## src/rtl/pattern_resp_misr.sv

```systemverilog
// Response-capture stage: compacts qualified response samples into a MISR signature over a
// programmable window and reports response bits that never toggled during that window.
module pattern_resp_misr #(
  parameter int unsigned      RESP_W = 9,
  parameter int unsigned      SIG_W  = 16,
  parameter logic [SIG_W-1:0] POLY   = 16'h1021,
  parameter logic [SIG_W-1:0] SEED   = 16'h0000,
  parameter int unsigned      CNT_W  = 12
) (
  input  logic              blif_clk_net,
  input  logic              blif_reset_net,
  input  logic              start,
  input  logic [CNT_W-1:0]  win_len,
  input  logic              resp_valid,
  input  logic [RESP_W-1:0] resp_in,
  input  logic              sig_ack,
  output logic              busy,
  output logic              sig_valid,
  output logic [SIG_W-1:0]  signature,
  output logic [CNT_W-1:0]  sample_cnt,
  output logic [RESP_W-1:0] stuck_mask
);

  typedef enum logic [1:0] {IDLE, RUN, DONE} state_e;

  state_e            state_q, state_d;
  logic [SIG_W-1:0]  sig_q, sig_d;
  logic [CNT_W-1:0]  cnt_q, cnt_d;
  logic [CNT_W-1:0]  len_q, len_d;
  logic [RESP_W-1:0] seen0_q, seen0_d;
  logic [RESP_W-1:0] seen1_q, seen1_d;
  logic [RESP_W-1:0] mask_q, mask_d;
  logic [SIG_W-1:0]  resp_ext;

  always_comb begin
    resp_ext = '0;
    resp_ext[RESP_W-1:0] = resp_in;
  end

  always_comb begin
    state_d = state_q;
    sig_d   = sig_q;
    cnt_d   = cnt_q;
    len_d   = len_q;
    seen0_d = seen0_q;
    seen1_d = seen1_q;
    mask_d  = mask_q;
    case (state_q)
      IDLE, DONE: begin
        // start takes priority over sig_ack when both arrive in DONE
        if (start) begin
          sig_d   = SEED;
          cnt_d   = '0;
          len_d   = win_len;
          seen0_d = '0;
          seen1_d = '0;
          if (win_len != '0) begin
            state_d = RUN;
            mask_d  = '0;
          end else begin
            state_d = DONE;
            mask_d  = '1;
          end
        end else if (state_q == DONE && sig_ack) begin
          state_d = IDLE;
        end
      end
      RUN: begin
        if (resp_valid) begin
          sig_d   = {sig_q[SIG_W-2:0], 1'b0} ^ (sig_q[SIG_W-1] ? POLY : '0) ^ resp_ext;
          cnt_d   = cnt_q + CNT_W'(1);
          seen0_d = seen0_q | ~resp_in;
          seen1_d = seen1_q | resp_in;
          if (cnt_q + CNT_W'(1) == len_q) begin
            state_d = DONE;
            mask_d  = ~(seen0_d & seen1_d);
          end
        end
      end
      default: state_d = IDLE;
    endcase
  end

  always_ff @(posedge blif_clk_net or posedge blif_reset_net) begin
    if (blif_reset_net) begin
      state_q <= IDLE;
      sig_q   <= SEED;
      cnt_q   <= '0;
      len_q   <= '0;
      seen0_q <= '0;
      seen1_q <= '0;
      mask_q  <= '0;
    end else begin
      state_q <= state_d;
      sig_q   <= sig_d;
      cnt_q   <= cnt_d;
      len_q   <= len_d;
      seen0_q <= seen0_d;
      seen1_q <= seen1_d;
      mask_q  <= mask_d;
    end
  end

  assign busy       = (state_q == RUN);
  assign sig_valid  = (state_q == DONE);
  assign signature  = sig_q;
  assign sample_cnt = cnt_q;
  assign stuck_mask = mask_q;

endmodule

```

## config.mk

```make
export PLATFORM = ihp-sg13g2
export DESIGN_NAME = pattern_resp_misr
export DESIGN_NICKNAME = d
export VERILOG_FILES = /design/src/rtl/pattern_resp_misr.sv
export SDC_FILE = /design/constraint.sdc
export NUM_CORES = 1
export LEC_CHECK = 0
export BUFFER_PORTS_ARGS = -buffer_cell sg13g2_buf_4
export CAP_MARGIN = 20
export CORE_MARGIN = 20
export CORE_UTILIZATION = 52
export CTS_CLUSTER_DIAMETER = 50
export DETAILED_ROUTE_END_ITERATION = 12
export PLACE_DENSITY_LB_ADDON = 0.05
export SLEW_MARGIN = 40
export SYNTH_ARGS = -nofsm -noshare
export SYNTH_HDL_FRONTEND = slang
export SYNTH_SLANG_ARGS = --single-unit
```

## constraint.sdc

```tcl
create_clock -name blif_clk_net -period 2 [get_ports blif_clk_net]
set_clock_uncertainty 0.1 [all_clocks]
set_input_delay 0.1 -clock blif_clk_net [delete_from_list [all_inputs] [get_ports blif_clk_net]]
set_output_delay 0.1 -clock blif_clk_net [all_outputs]
set_load 0.02 [all_outputs]
```

# Word-level counts from Yosys, hierarchy flattened
# Index checks and enable logic that the tools add are counted.
# word_totals
output_inout_bits,39
regBits,69
wordCells,54
# op_classes
bitwise,7
reduce_logical,9
addsub,1
n_eq_ne,7
mux,23
# ops
operator,n
two-way mux 9 bit,7
case mux 9 bit (2 select lines),3
two-way mux 16 bit,2
case mux 16 bit (2 select lines),1
two-way mux 12 bit,2
case mux 12 bit (2 select lines),1
inverter 9 bit,2
OR 9 bit,2
XOR 16 x 13 -> 16 bit,1
XOR 16 x 9 -> 16 bit,1
two-way mux 13 bit,1
adder 12 x 1 -> 12 bit (second input constant),1
== test 12 bit,1
nonzero test 12 bit,1
two-way mux 2 bit,5
bitwise AND 9 bit,1
AND reduction 3 bit,2
inequality test 2 bit (second input constant),2
case mux 2 bit (2 select lines),1
AND reduction 4 bit,1
inequality test 3 bit (second input constant),1
== test 2 x 1 -> 1 bit (second input constant),1
== test 2 bit (second input constant),1
logical NOT 2 bit,1
5 further kinds,5

# Logic depth before layout (Yosys ltp)
# Gate-level depths: netlist (run 1).
# logic_depth
depth_word,7
ltp_mapped,9
ltp_nobuf,6

# Least setup slack after synthesis (run 1)
# OpenSTA, ideal clock, no wires.
# synth_timing
kind,flip-flop to flip-flop
start,"reg cnt_q[0], in the netlist sample_cnt[0]"
end,"reg mask_q[0], in the netlist stuck_mask[0]"
path_stages_with_launch,10
path_buffers,3
t_arrival_ns,1.403
setup_slack_ns,0.375
required_ns,1.778
path_cell_list,dfrbpq_1 and4_1 buf_8 and2_1 buf_1 mux2_1 a21oi_1 and4_1 buf_8 mux2_1
# synth_between
elab_chain_len,4
# synth_lines
element,line,text
"start, declared",28,"logic [CNT_W-1:0] cnt_q, cnt_d;"
"start signal, assigned",96,cnt_q <= cnt_d;
adder 12 x 1 -> 12 bit,74,if (cnt_q + CNT_W'(1) == len_q) begin
== test 12 bit,74,
inequality test 2 x 1 -> 1 bit (no line),--,
AND reduction 4 bit (no line),--,
"end signal, assigned",100,mask_q <= mask_d;
"end, declared",32,"logic [RESP_W-1:0] mask_q, mask_d;"
# No other way between the ends.
# A chain may end at the register's enable or synchronous reset.

# Final worst setup path (run 1)
# layout_timing
start,"reg cnt_q[0], in the netlist sample_cnt[0]"
end,"reg mask_q[5], in the netlist stuck_mask[5]"
# Same word-level chain as after synthesis.

==> results.json, run 1 <==
{
  "status": "finished, violations left",
  "violations": "fanout limit",
  "finalCritPeriodShare_pct": 90.2,
  "antenna_found_initial": 0,
  "ys_types": 30,
  "cts_sinks": 69,
  "overflow": 0,
  "vias": 2899,
  "htreeDepth": 4,
  "ys_ff_latch": 69,
  "portBuffers": 64,
  "cts_tree": "done",
  "worstPathMaxFanout": 8,
  "muxShareOfSynthArea_pct": 8.48,
  "postCtsSetupBuffers": 0,
  "nets": 517,
  "final_layout_size_suffix_gt1_share_pct": 17.0,
  "synth_top_cells_by_count": "69 x dfrbpq_1, 55 x o21ai_1, 30 x inv_1, 30 x mux2_1, 27 x nor2_1",
  "syn_area_mm2": 0.00642,
  "seqPwrFrac_pct": 53.3,
  "synth_largest_area_cell": "dfrbpq_1",
  "netlist.area_leader.share_pct": 52.7,
  "cp_cell_sequence": "and4_1 > nand4_1 > mux2_1 > nor3_2 > and4_1 > buf_2 > mux2_1",
  "wl_mm": 12.3,
  "grt_pass1_wl_mm": 19.4,
  "drc_errors": 0,
  "drv_fanout": 1,
  "dpl.hpwl_mm": 9.43,
  "slew_headroom_pct": 88.4,
  "syn2layout_area_growth_pct": 28.3,
  "clock_latency_ns": 0.33,
  "cp-start-kind": "flop",
  "final.setup.tns_ns": 0,
  "cp.arrival_ns": 1.92,
  "place.gp.congestion": 0.499,
  "hold_viol_final": 0,
  "criticalPathCategory": "reg2reg",
  "ios": 65,
  "die_h_um": 151,
  "synth_warnings": 1,
  "path_clk_slew_ns": 0.03,
  "ir_drop_uv": 11600,
  "antennaDiodeCount": 0,
  "dr.pass1.iters": 4,
  "clk_path_buf_depth": 2,
  "crit_required_ns": 2.11,
  "synthFlopType": "dfrbpq_1",
  "grt_max_degree": 17,
  "p_int_w": 0.00377,
  "ys_seq_area_share_pct": 52.7,
  "syn_inst": 368,
  "start_util_pct": 54.7,
  "power_density_mw_per_mm2": 615,
  "maxCapViolCount": 0,
  "syn-num-nets": 394,
  "leakage_nw": 284,
  "synthXorXnorAreaFrac_pct": 4.75,
  "core_area_mm2": 0.0117,
  "drtIter0Drc": 125,
  "cts.repair.resized": 0,
  "fin_ws_ns": 0.197,
  "cts.hold.buffers_added": 25,
  "synth-simple-area-share_pct": 15.2,
  "track_usage_pct": 7.74,
  "period_needed_ns": 1.80,
  "root_buffer": "buf_4",
  "finalMaxSlewViolations": 0,
  "max_stage_delay_ns": 0.28,
  "chipWidth_um": 151,
  "ant_nets": 0,
  "rows": 28,
  "cp_slowest_cell": "and4_1",
  "cts_buffers": 17,
  "pwr-share-clk_pct": 20.0,
  "synth_comb_area_leader": "simple AND/OR/NAND/NOR gates",
  "tap_cells": 0,
  "synth.most_common_cell": "dfrbpq_1",
  "avgSynthCellArea_um2": 17.4,
  "die_area_mm2": 0.0228,
  "synth_compound_area_share_pct": 12.3,
  "fmax_mhz": 555,
  "pre_cts_ws_ns": 0.215,
  "end_kind": "flop",
  "fillers": 544,
  "max_slew.worst_pin.slew_ns": 0.291,
  "wl_per_cell_um": 24.6,
  "hold_path.class": "in2reg",
  "swShare_pct": 25.5,
  "pwr-share-comb_pct": 26.7,
  "via_per_inst": 5.80,
  "setup_viol": 0,
  "grt_setup_unrepaired": "no",
  "grt_pass1_vias": 2988,
  "switching_power_w": 0.00129,
  "ys_top_cells_by_area": "dfrbpq_1 53%, mux2_1 8.5%, o21ai_1 7.8%"
}
cell usage in the layout (no fill, tap or decap):
master         instances
a21o_1                 6
a21oi_1               20
a22oi_1                3
and2_1                 5
and3_1                 3
and4_1                 4
buf_1                 36
buf_2                  2
buf_4                 65
buf_8                 16
dfrbpq_1              69
dlygate4sd3_1         25
inv_1                 41
mux2_1                30
nand2_1               23
nand2b_1               4
nand3_1               25
nand3b_1               2
nand4_1                2
nor2_1                27
nor2b_1                6
nor3_1                 3
nor3_2                 1
nor4_1                 3
o21ai_1               55
or2_1                  1
or2_2                  1
or3_1                  1
xnor2_1               16
xor2_1                 5
final cells by class:
cell class	instances	area (um2)	area share, %
multi-input cells	246	2620	31.8
repair buffers	127	1620	19.6
flip-flops and latches	69	3380	41.1
inverters	30	163	1.98
clock inverters	11	59.9	0.728
clock buffers	17	392	4.76
per-layer routing:
layer / vias to the layer above / wire length (um) / share of wire, % / global-route usage [%]
Metal3: 54 / 5710 / 46 / 13.0
Metal4: 0 / 235 / 1.9 / 0
Metal2: 1286 / 6350 / 52 / 18.6
Metal1: 1559 / - / - / -
Metal5: - / 0 / 0 / 0
flip-flops by register name (all words and copies together), names as in the netlist:
| name | flops |
|---|---|
| len_q | 12 |
| sample_cnt | 12 |
| seen0_q | 9 |
| seen1_q | 9 |
| signature | 16 |
| state_q | 2 |
| stuck_mask | 9 |
cell families (layout without fill, tap and decap cells):
group | Yosys count | count (layout)
XOR/XNOR | 21 | 21
buffers and inverters | 53 | 185
multiplexers | 30 | 30
flip-flops | 69 | 69
AND/OR/NAND/NOR | 111 | 111
AO/OA/AOI/OAI | 84 | 84
through the flow:
stage | total power, W | hold slack (ns) | utilization, % | area [um2] | cells
global route | 0.00531 | 0.0107 | 70.1 | 8230 | 500
detailed placement | 0.00403 | 0.176 | 62.8 | 7370 | 447
global placement | 0.00400 | 0.170 | 62.8 | 7370 | 447
finish | 0.00506 | 0.0244 | 70.1 | 8230 | 500
CTS | 0.00509 | 0.00843 | 70.1 | 8230 | 500
floorplan | 0.00349 | 0.0813 | - | 6420 | 368
critical path: cells and delay by family, from the launching register on:
kind	cells	cell delay (ns)
mux	2	0.37
flops	1	0.25
simple gates	4	0.81
buf+inv	1	0.16
power groups by stage:
stage / Clock [W] / Sequential, W / Combinational (W)
6_report: 0.00101 / 0.00269 / 0.00135
5_1_grt: 0.00109 / 0.00274 / 0.00149
4_1_cts: 0.00103 / 0.00270 / 0.00137
3_5_place_dp: 0 / 0.00272 / 0.00132
3_3_place_gp: 0 / 0.00270 / 0.00129
2_1_floorplan: 0 / 0.00278 / 0.000717
final timing paths:
check | start | endpoint | slack [ns] | cells after the start
setup / recovery | sample_cnt[0] | stuck_mask[5] | 0.20 | 7
hold / removal | sig_ack | state_q[1] | 0.02 | 5
setup reg to reg | sample_cnt[0] | stuck_mask[5] | 0.20 | 7
hold reg to reg | seen1_q[0] | seen1_q[0] | 0.18 | 2
max in group asynchronous | blif_reset_net | sample_cnt[10] | 0.89 | 5
min in group asynchronous | blif_reset_net | sample_cnt[11] | 0.33 | 3
(Power assumes the default switching activity.)
==> run 2, diff against run 1 <==
Clock period 2 ns to 2.25 ns, I/O delays scaled along.
==> run 2 against run 1 <==
- the run still ends with fanout limit unresolved
- clock-buffer cell count is the same
- sequential share of layout area grew 0.27 points
- via count shrank 1.0%
- final cell count shrank 1.0%
- sequential cell count is the same
==> results.json, run 2 (synthesized netlist as in run 1, its figures left out) <==
{
  "cts_sinks": 69,
  "path_clk_slew_ns": 0.03,
  "final_layout_size_suffix_gt1_share_pct": 17.2,
  "slew_headroom_pct": 88.1,
  "antennaDiodeCount": 0,
  "pwr-share-comb_pct": 26.5,
  "fillers": 551,
  "ir_drop_uv": 6060,
  "overflow": 0,
  "root_buffer": "buf_4",
  "wl_metal3_mm": 5.61,
  "max_slew.worst_pin.slew_ns": 0.297,
  "final_common_cell": "dfrbpq_1",
  "ios": 65,
  "final_cell_mix": "69 x dfrbpq_1, 65 x buf_4, 55 x o21ai_1",
  "vias": 2870,
  "clk_path_buf_depth": 2,
  "dr.pass1.iters": 4,
  "placed_cells": 444,
  "maxCapViolCount": 0,
  "die_area_mm2": 0.0228,
  "clock_latency_ns": 0.33,
  "chipWidth_um": 151,
  "final_cells": 495,
  "cts_tree": "done",
  "placed_area_mm2": 0.00735,
  "cp-start-kind": "flop",
  "wl_per_cell_um": 24.4,
  "antenna_found_initial": 0,
  "tap_cells": 0,
  "drv_fanout": 1,
  "wl_metal4_um": 59,
  "rows": 28,
  "syn2layout_area_growth_pct": 27.4,
  "final.setup.tns_ns": 0,
  "finalMaxSlewViolations": 0,
  "swShare_pct": 25.3,
  "finalInstanceArea_mm2": 0.00817,
  "hold_path.class": "in2reg",
  "drc_errors": 0,
  "violations": "fanout limit",
  "drtIter0Drc": 144,
  "p_int_w": 0.00334,
  "die_h_um": 151,
  "ant_nets": 0,
  "wl_metal2_mm": 6.40,
  "cts.repair.resized": 0,
  "grt_pass1_wl_mm": 19.2,
  "setup_viol": 0,
  "cts_buffers": 17,
  "fin_total_pwr_w": 0.00447,
  "r2r_slack_ns": 0.32,
  "leakage_nw": 285,
  "grt_setup_unrepaired": "no",
  "dpl.hpwl_mm": 9.28,
  "crit_required_ns": 2.36,
  "portBuffers": 64,
  "end_kind": "flop",
  "seqPwrFrac_pct": 53.6,
  "start_util_pct": 54.7,
  "fmax_mhz": 519,
  "track_usage_pct": 7.57,
  "period_needed_ns": 1.93,
  "via_per_inst": 5.80,
  "finalCritPeriodShare_pct": 85.6,
  "switching_power_w": 0.00113,
  "utilization_pct": 69.7,
  "cp.arrival_ns": 2.04,
  "grt_max_degree": 17,
  "wl_mm": 12.1,
  "status": "finished, violations left",
  "grt_pass1_vias": 3010,
  "pwr-share-clk_pct": 19.8,
  "hold_viol_final": 0,
  "htreeDepth": 4,
  "power_density_mw_per_mm2": 546,
  "place.gp.congestion": 0.502,
  "core_area_mm2": 0.0117,
  "nets": 512,
  "criticalPathCategory": "reg2reg",
  "largest_reg_flops": 16,
  "worstPathMaxFanout": 8
}
==> run 2: cell count changes in the layout (fill, tap and decap cells not counted), sizes merged <==
| cell | delta |
|---|---|
| dlygate4sd3 | -2 |
| buf | -3 |
==> run 2: timing repair <==
action	CTS	global route
hold endpoints to repair	42	0
setup buffers	0	0
hold buffers	23	0
==> run 2: per-stage QoR <==
stage	setup WS [ns]	hold WS [ns]
after CTS	0.325	0.0173
after global placement	0.369	0.171
final	0.324	0.0269
after global routing	0.208	0.0176
after floorplan	0.625	0.0938
after detailed placement	0.332	0.176
==> run 2: area by class of cell <==
cell class	instances	area, um2	area share (%)
Timing Repair Buffer	122	1560	19.1
Multi-Input combinational cell	246	2620	32.0
Inverter	30	163	2.00
Clock inverter	11	59.9	0.733
Clock buffer	17	392	4.79
Sequential cell	69	3380	41.4
==> run 2: routing by layer <==
layer   part of all wire, %  global-route usage, %
Metal5                    0                      0
Metal4                 0.49                      0
Metal3                   46                   12.6
Metal2                   53                   18.3
==> run 2: power groups by stage <==
stage	combinational, W	clock, W	sequential, W
final	0.00119	0.000886	0.00239
after CTS	0.00120	0.000899	0.00240
after floorplan	0.000637	0	0.00247
after global placement	0.00114	0	0.00240
after detailed placement	0.00117	0	0.00241
after global routing	0.00132	0.000943	0.00243
==> run 2: worst paths after layout <==
| path | startpoint | to | cells after the start |
|---|---|---|---|
| worst max-delay path | sample_cnt[0] | stuck_mask[3] | 8 |
| worst min-delay path | start | state_q[1] | 4 |
| worst max register to register | sample_cnt[0] | stuck_mask[3] | 8 |
| worst min register to register | seen1_q[5] | seen1_q[5] | 2 |
| max in group asynchronous | blif_reset_net | sample_cnt[10] | 6 |
| min in group asynchronous | blif_reset_net | signature[14] | 3 |
==> run 2: critical path: stages, from the launching register on <==
cell and delay, ns:
dfrbpq_1 0.25, and4_1 0.21, buf_1 0.17, and2_1 0.19, mux2_1 0.20, a21oi_1 0.08, and4_1 0.18, buf_1 0.22
mux2_1 0.21
